<file path="config.mk">
export PLATFORM = asap7
export DESIGN_NAME = valrdy_rr_arbiter
export DESIGN_NICKNAME = d
export VERILOG_FILES = /design/src/rtl/valrdy_arb_pkg.sv /design/src/rtl/rr_priority_sel.sv /design/src/rtl/valrdy_rr_arbiter.sv
export SDC_FILE = /design/constraint.sdc
export NUM_CORES = 1
export LEC_CHECK = 0
export BUFFER_PORTS_ARGS = -buffer_cell BUFx2_ASAP7_75t_R
export CORE_ASPECT_RATIO = 1.5
export CORE_MARGIN = 1.5
export CORE_UTILIZATION = 40
export CORNER = TC
export CTS_CLUSTER_DIAMETER = 20
export DETAILED_ROUTE_END_ITERATION = 6
export PLACE_DENSITY = 0.72
export SYNTH_ARGS = -nofsm -noshare
export SYNTH_HDL_FRONTEND = slang
export SYNTH_SLANG_ARGS = --single-unit
export TNS_END_PERCENT = 10
</file>
<file path="constraint.sdc">
# times in ps, capacitances in fF
create_clock -name clk -period 366 [get_ports clk]
set_input_delay 0 -clock clk [delete_from_list [all_inputs] [get_ports clk]]
set_output_delay 0 -clock clk [all_outputs]
set_load 1 [all_outputs]
</file>
<file path="src/rtl/valrdy_arb_pkg.sv">
// Shared definitions for the val/rdy round-robin arbiter.
// Default widths and an index-width helper.
package valrdy_arb_pkg;

   localparam int VALRDY_DEFAULT_BW = 32;
   localparam int ARB_DEFAULT_NREQ  = 4;

   // An index into fewer than two entries still needs one bit.
   function automatic int clog2_min1(input int n);
      return (n <= 2) ? 1 : $clog2(n);
   endfunction

endpackage

</file>
<file path="src/rtl/rr_priority_sel.sv">
// Rotating priority selector: first asserted request at or above ptr,
// wrapping modulo nreq.
module rr_priority_sel
   import valrdy_arb_pkg::*;
#(
   parameter int nreq = ARB_DEFAULT_NREQ,
   parameter int idw  = clog2_min1(nreq)
) (
   input  logic [nreq-1:0] req,
   input  logic [idw-1:0]  ptr,
   output logic [nreq-1:0] gnt_onehot,
   output logic [idw-1:0]  gnt_idx,
   output logic            any
);

   always_comb begin
      int j;
      gnt_onehot = '0;
      gnt_idx    = '0;
      any        = 1'b0;
      for (int k = 0; k < nreq; k++) begin
         j = int'(ptr) + k;
         if (j >= nreq) j = j - nreq;
         if (!any && req[j]) begin
            any           = 1'b1;
            gnt_onehot[j] = 1'b1;
            gnt_idx       = idw'(j);
         end
      end
   end

endmodule

</file>
<file path="src/rtl/valrdy_rr_arbiter.sv">
// Round-robin arbiter sharing one registered val/rdy output channel
// among nreq requesters; each message is tagged with its source index.
module valrdy_rr_arbiter
   import valrdy_arb_pkg::*;
#(
   parameter int bitwidth = VALRDY_DEFAULT_BW,
   parameter int nreq     = ARB_DEFAULT_NREQ,
   parameter int idw      = clog2_min1(nreq)
) (
   input  logic                     clk,
   input  logic                     reset,
   input  logic [nreq-1:0]          snd_val,
   input  logic [nreq*bitwidth-1:0] snd_msg,
   output logic [nreq-1:0]          snd_rdy,
   output logic                     rcv_val,
   input  logic                     rcv_rdy,
   output logic [bitwidth-1:0]      rcv_msg,
   output logic [idw-1:0]           rcv_src
);

   logic                out_full;
   logic [bitwidth-1:0] out_msg;
   logic [idw-1:0]      out_src;
   logic [idw-1:0]      ptr;

   logic [nreq-1:0]     gnt_onehot;
   logic [idw-1:0]      gnt_idx;
   logic                any;
   logic                can_load;
   logic                in_xfer;
   logic [bitwidth-1:0] msg_sel;

   rr_priority_sel #(
      .nreq (nreq),
      .idw  (idw)
   ) u_sel (
      .req        (snd_val),
      .ptr        (ptr),
      .gnt_onehot (gnt_onehot),
      .gnt_idx    (gnt_idx),
      .any        (any)
   );

   assign can_load = ~out_full | rcv_rdy;
   assign in_xfer  = any & can_load;

   // Reset gating keeps requesters from seeing a ready while the buffer is held clear.
   assign snd_rdy  = (can_load && reset) ? gnt_onehot : '0;

   always_comb begin
      msg_sel = '0;
      for (int i = 0; i < nreq; i++) begin
         if (gnt_idx == idw'(i)) msg_sel = snd_msg[i*bitwidth +: bitwidth];
      end
   end

   always_ff @(posedge clk or negedge reset) begin
      if (!reset) begin
         out_full <= 1'b0;
         out_msg  <= '0;
         out_src  <= '0;
         ptr      <= '0;
      end else if (in_xfer) begin
         out_full <= 1'b1;
         out_msg  <= msg_sel;
         out_src  <= gnt_idx;
         ptr      <= (gnt_idx == idw'(nreq-1)) ? '0 : gnt_idx + 1'b1;
      end else if (rcv_rdy) begin
         out_full <= 1'b0;
      end
   end

   assign rcv_val = out_full;
   assign rcv_msg = out_msg;
   assign rcv_src = out_src;

endmodule
</file>
-- Word-level counts from Yosys, hierarchy flattened
Index checks and enable logic that the tools add are counted.
- add/sub/neg operators: 8
- magnitude comparators: 12
- equality and inequality tests: 3
- multiplexer cells: 44
- bitwise operators: 6
- reductions and logical operators: 13
- operators with widths (operator ; number):
    32-bit two-way mux ; 8
    32-bit by 1-bit greater-or-equal comparator with 1-bit output, second input constant ; 4
    32-bit by 4-bit less-than comparator with 1-bit output, second input constant ; 4
    32-bit by 4-bit greater-or-equal comparator with 1-bit output, second input constant ; 3
    32-bit by 4-bit subtractor with 32-bit output, second input constant ; 3
    4-bit two-way mux ; 5
    1-bit two-way mux ; 18
    4-bit OR ; 3
    2-bit two-way mux ; 5
    1-bit binary-select mux with 2-bit select ; 4
    1-bit demux with 2-bit select ; 4
    1-bit logical AND ; 8
    2-bit by 2-bit adder with 3-bit output, second input constant ; 2
    2-bit == test, second input constant ; 2
    2-bit by 3-bit subtractor with 4-bit output, second input constant ; 1
    2-bit by 1-bit adder with 3-bit output, second input constant ; 1
    2-bit by 3-bit greater-or-equal comparator with 1-bit output, second input constant ; 1
    1-bit zero test ; 3
    2-bit by 1-bit adder with 2-bit output, second input constant ; 1
    2-bit by 1-bit == test with 1-bit output, second input constant ; 1
    2-bit zero test ; 1
    2-bit nonzero test ; 1
    1-bit bitwise AND ; 1
    1-bit inverter ; 1
    1-bit OR ; 1
- flip-flop bits (word level): 37
- output and inout port bits: 39

-- Logic depth before layout (Yosys ltp)
Gate-level depths: netlist of run 1.
- depth after elaboration: 20
- depth in mapped cells: 10

-- Hierarchy
Synthesis of run 1 repeated with hierarchy kept, for this count alone.
- cells, all modules: 342
- area total of the unflattened synthesis: 55.973 um^2
- by module, submodules not included (module ; times used ; cells each ; area an instance (um^2) ; sequential area each (um^2)):
    valrdy_rr_arbiter ; 1 ; 313 ; 52.736 ; 14.026
    rr_priority_sel ; 1 ; 29 ; 3.237 ; 0.000

-- Worst setup path before layout of run 1
Ideal clock, no wire load.
- path kind: register -> register
- from: register ptr[1]
- to: register out_msg[12], in the netlist rcv_msg[12]
- library setup time: 27.8 ps
- data arrival time: 279.4 ps
- data required time: 338.2 ps
- path slack: 58.9 ps
- stages on the path, launching flop included: 8
- buffers on the path: 1
- cell sequence: DFFASRHQNx1 AND2x2 AO21x1 AOI221x1 AND2x2 BUFx4f AOI221x1 AOI22x1
- word-level cells in the longest chain between the ends: 20
- elaborated cells on any way between the ends: 50
- ends and longest elaborated chain (element ; RTL line ; RTL):
    from (decl) ; valrdy_rr_arbiter.sv:24 ; logic [idw-1:0] ptr;
    from (signal assigned) ; valrdy_rr_arbiter.sv:67 ; ptr <= (gnt_idx == idw'(nreq-1)) ? '0 : gnt_idx + 1'b1;
    parallel branches: the longest is 20 deep, another holds 32-bit by 4-bit subtractor with 32-bit output ; n/a ;
    to (signal assigned) ; valrdy_rr_arbiter.sv:65 ; out_msg <= msg_sel;
    to (decl) ; valrdy_rr_arbiter.sv:22 ; logic [bitwidth-1:0] out_msg;
Several ways; the timed one is not identified. The select of a mux whose other input is x is not followed.
A chain may end at the register's enable or synchronous reset.

-- Worst setup path in the final report of run 1
- from: register ptr[1]
- to: register out_msg[7], in the netlist rcv_msg[7]
Same word-level chain as after synthesis.

==> results of run 1 <==
-- critical path, cell delays in order (launching register included) --
cell,delay (ps)
DFFASRHQNx1,75
INVx1,29
AO21x1,26
AO221x2,37
AND2x2,49
AOI221x1,29
BUFx2,27
AOI22x1,13
BUFx2,21
BUFx2,17
-- worst paths after layout --
check                           slack (ps)  depth (start not counted)     endpoint   startpoint
worst min register to register          71                          2   rcv_src[0]   rcv_src[0]
worst max-delay path                    22                          9   rcv_msg[7]       ptr[1]
max in group asynchronous              327                          4  rcv_msg[22]        reset
worst min-delay path                     1                          5  rcv_msg[12]  snd_msg[76]
worst max register to register          22                          9   rcv_msg[7]       ptr[1]
min in group asynchronous                8                          4  rcv_msg[14]        reset
-- synth_stat cells, types with 3 or more instances --
library cell	n	area share, %
BUFx4f	4	1.1
AOI22x1	12	4.3
OA22x2	21	7.5
AND2x2	6	1.3
AOI221x1	13	6.5
DFFASRHQNx1	37	34
BUFx2	16	2.8
NAND2x1	24	5.1
OR2x2	21	4.5
OA21x2	3	0.75
BUFx6f	6	2.1
AND3x1	43	9.2
AO221x2	21	8.2
AO21x1	16	3.4
BUFx3	4	0.85
OR3x1	3	0.64
NOR2x1	3	0.64
INVx1	40	4.3
-- flip-flops by register name (all words and copies together) (netlist names) --
signal	flops
ptr	2
rcv_msg	32
rcv_src	2
rcv_val	1
-- cell families after synthesis --
kind of cell,after synthesis
buffers and inverters,70
AOI/OAI and AO/OA,93
and+or+nand+nor,101
DFF,37
other,1
-- what timing repair did --
action	CTS	global route
gates resized for setup	0	1
hold endpoints to repair	47	8
setup buffers	0	1
hold buffers	117	10
endpoints found under the setup margin	0	4
-- power groups by stage --
stage | sequential [uW] | clock (uW) | combinational, uW
after floorplan | 174 | 0 | 212
after global placement | 178 | 0 | 281
after detailed placement | 178 | 0 | 285
after CTS | 175 | 73.0 | 340
after global routing | 176 | 77.4 | 364
final | 174 | 71.7 | 347
-- per-stage QoR --
step	setup slack (ps)	power, uW	utilization [%]
floorplan	58.87	386.4	-
global placement	61.81	459.1	56.24
detailed placement	55.07	462.8	56.24
CTS	9.485	588.3	65.53
global route	9.717	617.9	66.40
finish	22.31	593.4	66.40
-- per-layer routing --
layer | wire, um | global-route usage, % | up-vias
M4 | 165 | 3.586 | 108
M5 | 129 | 5.727 | 0
M7 | 0 | 0 | -
M1 | - | - | 1696
M3 | 699 | 20.20 | 354
M2 | 395 | 16.90 | 2335
M6 | 0 | 0 | 0
-- final cells by class --
class	instances	area, um2	area share (%)
repair buffers	314	23.15	34.96
clock buffers	8	0.7290	1.101
multi-input cells	194	22.32	33.71
tie cells	37	1.618	2.444
well taps	90	2.624	3.963
flip-flops and latches	37	14.03	21.18
inverters	40	1.750	2.642
==> flow_summary.ini, run 1 <==
[global_routing]
track_usage_pct = 9.551
grt_pass1_vias = 4373
grt_overflow = 0
grt_max_degree = 28
grt_pass1_wl_mm = 2.134

[floorplanning]
die_y_um = 15.39
io_pins = 174
core_um2 = 99.73
num_rows = 45
initial_core_util_pct = 41.05
die_w_um = 11.26
die-area_um2 = 173.3

[yosys]
synth_compound_area_share_pct = 32.73
synth_comb_area_leader = compound AO/OA/AOI/OAI gates
syn_area_um2 = 40.94
synth-simple-area-share_pct = 21.65
syn_area_per_cell_um2 = 0.1356
synthFlopType = DFFASRHQNx1
synth-seq-cells = 37
synth_xor_area_share_pct = 0
netlist-cell-type-count = 25
synthAdderAreaFrac_pct = 0
yosys_warnings = 1
synth_async_sr_flop_share_pct = 100.0
synth_cells = 302
yosysSeqAreaShare_pct = 34.26

[power]
power_leakage_uw = 0.04671
power.density_mw_per_mm2 = 8960
pwr-share-seq_pct = 29.4
clkPwrFrac_pct = 12.1
power.internal_uw = 379.1
switchingPower_uw = 214.2
switching_share_pct = 36.11
ir_worst_vdd_mv = 2.266
comb_power_share_pct = 58.5

[setup_path]
cp_max_fo = 14
worstSetupPathType = register to register
crit_required_ps = 406
critPathLaunchType = register
cp.arrival_ps = 384
endpoint_kind = register

[cells_and_area]
drive_gt1_share_pct = 62.86
fin_cells = 720
final_area_um2 = 66.22
area_growth_pct = 61.75
layout_common_cells = 303 x BUFx2, 43 x AND3x1, 40 x INVx1
insertedDiodeCount = 0
final_common_cell = BUFx2
fillers = 525
final_net_count = 764

[timing]
finalSetupViolCount = 0
finalHoldViolCount = 0
finalMaxSlewViolations = 0
tightest_slew_ps = 113.2
hold_ws_ps = 1.437
fin_skew_ps = 3.090
rsz0062_at_grt = false
clock.fmax_mhz = 2910
period_needed_ps = 343.7
relSlewSlack_pct = 64.64
tns_ps = 0
post-route-period-util_pct = 93.91

[placed_design]
globalplace.congestion = 0.5623
io_buffers = 173
dp_cells = 584
hpwlAfterDp_mm = 1.041
place_area_um2 = 56.09

[clock_tree]
ctsHtreeMaxLevel = 2
clk_path_buf_depth = 2
path_clk_slew_ps = 22
cts_tree = done
root_buffer = BUFx4
clk_latency_ps = 56
numCtsBuffers = 5
cts_sinks = 37

[drt]
vias_per_cell = 6.240
drt-initial-drc-count = 120
vias = 4493
drc = 0
routedWlPerCell_um = 1.929
ant_nets = 0
drt_first_pass_iters = 3
wirelength_mm = 1.389

[run]
max_cap_viol_count = 0

[status]
outcome = completed

[hold_path]
worstHoldPathType = primary input to register
No activity file was read; power rests on OpenSTA's default activity.
==> run 2, diff against run 1 <==
--- a/config.mk
+++ b/config.mk
@@ -6,13 +6,16 @@
 export NUM_CORES = 1
 export LEC_CHECK = 0
 export BUFFER_PORTS_ARGS = -buffer_cell BUFx2_ASAP7_75t_R
+export CELL_PAD_IN_SITES_DETAIL_PLACEMENT = 1
+export CELL_PAD_IN_SITES_GLOBAL_PLACEMENT = 1
 export CORE_ASPECT_RATIO = 1.5
 export CORE_MARGIN = 1.5
-export CORE_UTILIZATION = 40
+export CORE_UTILIZATION = 35
 export CORNER = TC
+export CTS_BUF_LIST = BUFx2_ASAP7_75t_R
 export CTS_CLUSTER_DIAMETER = 20
 export DETAILED_ROUTE_END_ITERATION = 6
-export PLACE_DENSITY = 0.72
+export PLACE_DENSITY_LB_ADDON = 0.1
 export SYNTH_ARGS = -nofsm -noshare
 export SYNTH_HDL_FRONTEND = slang
 export SYNTH_SLANG_ARGS = --single-unit
==> run 2 against run 1 <==
Net effect:
- the flow now finishes with violations (setup timing)
- critical path depth grew 1
- maximum frequency shrank 6.6%
- via count grew 4.2%
- sequential power about the same
- sequential share of layout area down 0.77 points
- global-route usage down 0.059 points
- first-iteration DRC count decreased by 40%
- largest power group unchanged
==> flow_summary.ini, run 2 (synthesis gave the netlist of run 1 again) <==
[status]
outcome = complete, but fails checks
violations = setup timing

[clock_tree]
cts_sinks = 37
clk_latency_ps = 57
ctsHtreeMaxLevel = 2
root_buffer = BUFx2
cts_tree = done
path_clk_slew_ps = 42
numCtsBuffers = 5
clk_path_buf_depth = 2

[floorplanning]
initial_core_util_pct = 35.89
io_pins = 174
core_um2 = 114.1
die-area_um2 = 192.2
die_w_um = 11.83
num_rows = 48
die_y_um = 16.25

[timing]
relSlewSlack_pct = 67.18
finalSetupViolCount = 10
post-route-period-util_pct = 100.5
fin_skew_ps = 8.815
finalMaxSlewViolations = 0
tns_ps = -5.956
period_needed_ps = 367.9
tightest_slew_ps = 105.0
clock.fmax_mhz = 2718
finalHoldViolCount = 0
fin_ws_ps = -1.920
rsz0062_at_grt = true

[setup_path]
regToRegSetupSlack_ps = -2
r2r-end = rcv_msg[24]
critPathLaunchType = register
endpoint_kind = register
crit-reg2reg-launch = ptr[1]
crit_required_ps = 421
worstSetupPathType = register to register
r2r_cells = 10
crit_path_end = rcv_msg[24]
cp.arrival_ps = 423
startpoint = ptr[1]
cp_max_fo = 34

[placed_design]
post-place-ws_ps = 14.64
hpwlAfterDp_mm = 1.098
place_area_um2 = 56.09
io_buffers = 173
globalplace.congestion = 0.5391

[cells_and_area]
final_common_cell = BUFx2
fillers = 1014
final_area_um2 = 68.73
drive_gt1_share_pct = 64.59
utilization_pct = 60.25
final_net_count = 792
layout_common_cells = 331 x BUFx2, 43 x AND3x1, 39 x INVx1
largest_register_ffs = 32
insertedDiodeCount = 0
area_growth_pct = 67.88

[drt]
drt-initial-drc-count = 72
routedWlPerCell_um = 2.206
wirelength_mm = 1.663
vias = 4680
drt_first_pass_iters = 4
drt-m2-wl_um = 527
vias_per_cell = 6.207
ant_nets = 0
drc = 0
route.m3.wl_um = 836
m4_length_um = 166

[power]
power_leakage_uw = 0.04957
power.density_mw_per_mm2 = 8881
ir_worst_vdd_mv = 2.499

[global_routing]
grt_max_degree = 39
track_usage_pct = 9.492
grt_pass1_wl_mm = 2.289
grt_overflow = 0
grt_pass1_vias = 4492

[hold_path]
worstHoldPathType = primary input to register

[run]
max_cap_viol_count = 0
[run 2: critical path: stages (launching register included)]
cell and delay [ps]:
DFFASRHQNx1 88, AND2x2 33, AO21x1 27, AO221x2 39, BUFx10 35, AND2x6 37
BUFx3 21, AOI221x1 17, BUFx2 25, AOI22x1 11, BUFx2 23
[run 2: routing by layer]
metal,share of wire (%),global-route usage [%],up-vias
M7,0,0,-
M6,0,0,0
M5,8.0,4.753,0
M4,10,3.952,104
M3,50,20.03,321
M2,32,17.40,2502
M1,-,-,1753
[run 2: final cells by class]
| type | count | area (um2) | share of cell area (%) |
|---|---|---|---|
| timing repair buffer | 341 | 25.43 | 37.00 |
| multi-input combinational | 195 | 22.56 | 32.82 |
| sequential | 37 | 14.03 | 20.41 |
| tap | 96 | 2.799 | 4.073 |
| inverter | 40 | 1.764 | 2.567 |
| tie | 37 | 1.618 | 2.355 |
| clock buffer | 5 | 0.3645 | 0.5303 |
| clock inverter | 3 | 0.1750 | 0.2546 |
[run 2: how the worst min path moves through the flow]
stage                 from     endpoint  slack, ps  cells after the start
3_3_place_gp         reset  rcv_msg[13]          7                      1
3_5_place_dp         reset  rcv_msg[13]          7                      1
2_1_floorplan        reset       ptr[0]        -21                      0
5_1_grt        snd_msg[38]   rcv_msg[6]          7                      4
6_report       snd_msg[43]  rcv_msg[11]          9                      6
4_1_cts        snd_msg[18]  rcv_msg[18]         -7                      5
[run 2: timing repair]
item	in CTS	in global routing
setup buffers	1	5
pin swaps	0	3
hold buffers	121	32
cloned	0	1
setup endpoints to repair	1	22
resized for setup	4	1
endpoints found under the hold margin	62	14
[run 2: through the flow]
| stage | instances | total power, uW | hold WS (ps) |
|---|---|---|---|
| 4_1_cts | 716 | 583.2 | -6.526 |
| 5_1_grt | 754 | 632.9 | 6.612 |
| 3_3_place_gp | 586 | 461.7 | 6.571 |
| 2_1_floorplan | 338 | 386.4 | -21.16 |
| 3_5_place_dp | 586 | 465.4 | 6.680 |
| 6_report | 754 | 610.4 | 9.231 |
[run 2: power breakdown]
group          internal, uW  leakage, uW  switching [uW]
Clock                  16.1     0.000495            43.1
Sequential              156      0.00680            19.3
Combinational           207       0.0423             169
Total                   379       0.0496             231
==> run 3, diff against run 2 <==
--- a/config.mk
+++ b/config.mk
@@ -15,7 +15,9 @@
 export CTS_BUF_LIST = BUFx2_ASAP7_75t_R
 export CTS_CLUSTER_DIAMETER = 20
 export DETAILED_ROUTE_END_ITERATION = 6
+export GPL_TIMING_DRIVEN = 0
 export PLACE_DENSITY_LB_ADDON = 0.1
+export SKIP_LAST_GASP = 1
 export SYNTH_ARGS = -nofsm -noshare
 export SYNTH_HDL_FRONTEND = slang
 export SYNTH_SLANG_ARGS = --single-unit
==> run 3 against run 2 <==
Net effect:
- highest routed layer unchanged
- cell count grew 4.1%
- worst setup slack better by 14 ps
- wire length up 7.4%
- critical path type is now register to output port
- via count grew 5.2%
- the flow now finishes without violations
- non-clock buffer count up 32
==> flow_summary.ini, run 3 (synthesis gave the netlist of run 1 again) <==
[floorplanning]
initial_core_util_pct = 35.89
die_y_um = 16.25
die-area_um2 = 192.2
num_rows = 48
core_um2 = 114.1
die_w_um = 11.83
io_pins = 174

[cells_and_area]
fin_cells = 785
largest_register_ffs = 32
drive_gt1_share_pct = 66.33
final_area_um2 = 71.05
final_common_cell = BUFx2
area_growth_pct = 73.54
utilization_pct = 62.28
insertedDiodeCount = 0
final_net_count = 823
layout_common_cells = 362 x BUFx2, 43 x AND3x1, 39 x INVx1

[clock_tree]
ctsHtreeMaxLevel = 2
root_buffer = BUFx2
path_clk_slew_ps = 37
cts_tree = done
numCtsBuffers = 5
clk_path_buf_depth = 2
clk_latency_ps = 54
cts_sinks = 37

[timing]
tightest_slew_ps = 174.9
finalSetupViolCount = 0
period_needed_ps = 353.8
finalMaxSlewViolations = 0
fin_ws_ps = 12.21
post-route-period-util_pct = 96.66
clock.fmax_mhz = 2827
fin_skew_ps = 4.206
rsz0062_at_grt = false
relSlewSlack_pct = 45.33
finalHoldViolCount = 0

[setup_path]
r2r-end = rcv_msg[20]
cp_max_fo = 10
crit_required_ps = 366
r2r_cells = 8
crit-reg2reg-launch = ptr[1]
critPathLaunchType = register
worstSetupPathType = register to output port
regToRegSetupSlack_ps = 14
cp.arrival_ps = 354
endpoint_kind = output port

[global_routing]
grt_max_degree = 38
track_usage_pct = 10.27
grt_overflow = 0
grt_pass1_wl_mm = 2.440
grt_pass1_vias = 4606

[drt]
drt_first_pass_iters = 4
drc = 0
route.m3.wl_um = 914
drt-initial-drc-count = 102
m4_length_um = 190
drt-m2-wl_um = 535
vias = 4923
wirelength_mm = 1.786
routedWlPerCell_um = 2.275
ant_nets = 0
vias_per_cell = 6.271

[power]
power_leakage_uw = 0.05175
power.total_uw = 617.0
power.density_mw_per_mm2 = 8685
ir_worst_vdd_mv = 2.404

[placed_design]
hpwlAfterDp_mm = 1.167
post-place-ws_ps = 19.60
dp_cells = 605
place_area_um2 = 57.78
globalplace.congestion = 0.5526
io_buffers = 171

[hold_path]
worstHoldPathType = primary input to asynchronous set/reset pin

[run]
max_cap_viol_count = 0

[status]
outcome = completed
run 3: where the power goes:
part | switching, uW | internal [uW] | total, uW | leakage (uW)
clock | 42.3 | 16.0 | 58.3 | 0.000495
sequential | 18.5 | 156 | 174 | 0.00680
combinational | 175 | 209 | 384 | 0.0445
run 3: layer usage:
metal	vias up	share of wire, %	global-route usage (%)
M5	0	8.1	5.594
M4	111	11	4.100
M3	389	51	21.92
M6	0	0	0
M7	-	0	0
M2	2609	30	18.31
M1	1814	-	-
run 3: repair_timing:
action                                  4_1_cts  5_1_grt
setup buffers                                 1        1
hold buffers                                124       47
hold endpoints to repair                     72       21
gates resized for setup                       0        5
endpoints found under the setup margin        3       28
pin swaps                                     0        2
run 3: per-stage QoR:
| step | hold WS (ps) | setup TNS (ps) |
|---|---|---|
| 2_1_floorplan | -21.16 | 0 |
| 3_3_place_gp | 29.73 | 0 |
| 3_5_place_dp | 30.43 | 0 |
| 4_1_cts | -21.42 | -8.341 |
| 5_1_grt | 0.6755 | 0 |
| 6_report | 0.2981 | 0 |
run 3: layout make-up:
type                       count  area, um2
fill                        1035      43.03
timing repair buffer         344      25.11
multi-input combinational    194      22.38
sequential                    37      14.03
buffer                        29      2.814
tap                           96      2.799
inverter                      40      1.764
tie                           37      1.618
clock buffer                   5     0.3645
clock inverter                 3     0.1750
run 3: worst max path at each step:
stage / start / end / slack, ps / cells after the start
6_report: ptr[1] / snd_rdy[3] / 12 / 7
5_1_grt: ptr[1] / snd_rdy[3] / 0.9 / 7
2_1_floorplan: ptr[1] / rcv_msg[12] / 59 / 7
3_3_place_gp: ptr[1] / rcv_msg[29] / 26 / 7
3_5_place_dp: ptr[1] / rcv_msg[29] / 20 / 7
4_1_cts: ptr[1] / snd_rdy[2] / -4 / 8
run 3: critical path, cell delays in order (launching register included):
cell	delay [ps]
DFFASRHQNx1	89
OA211x2	42
OA22x2	34
BUFx6f	26
AND2x2	30
BUFx4f	30
AND3x1	23
BUFx2	21
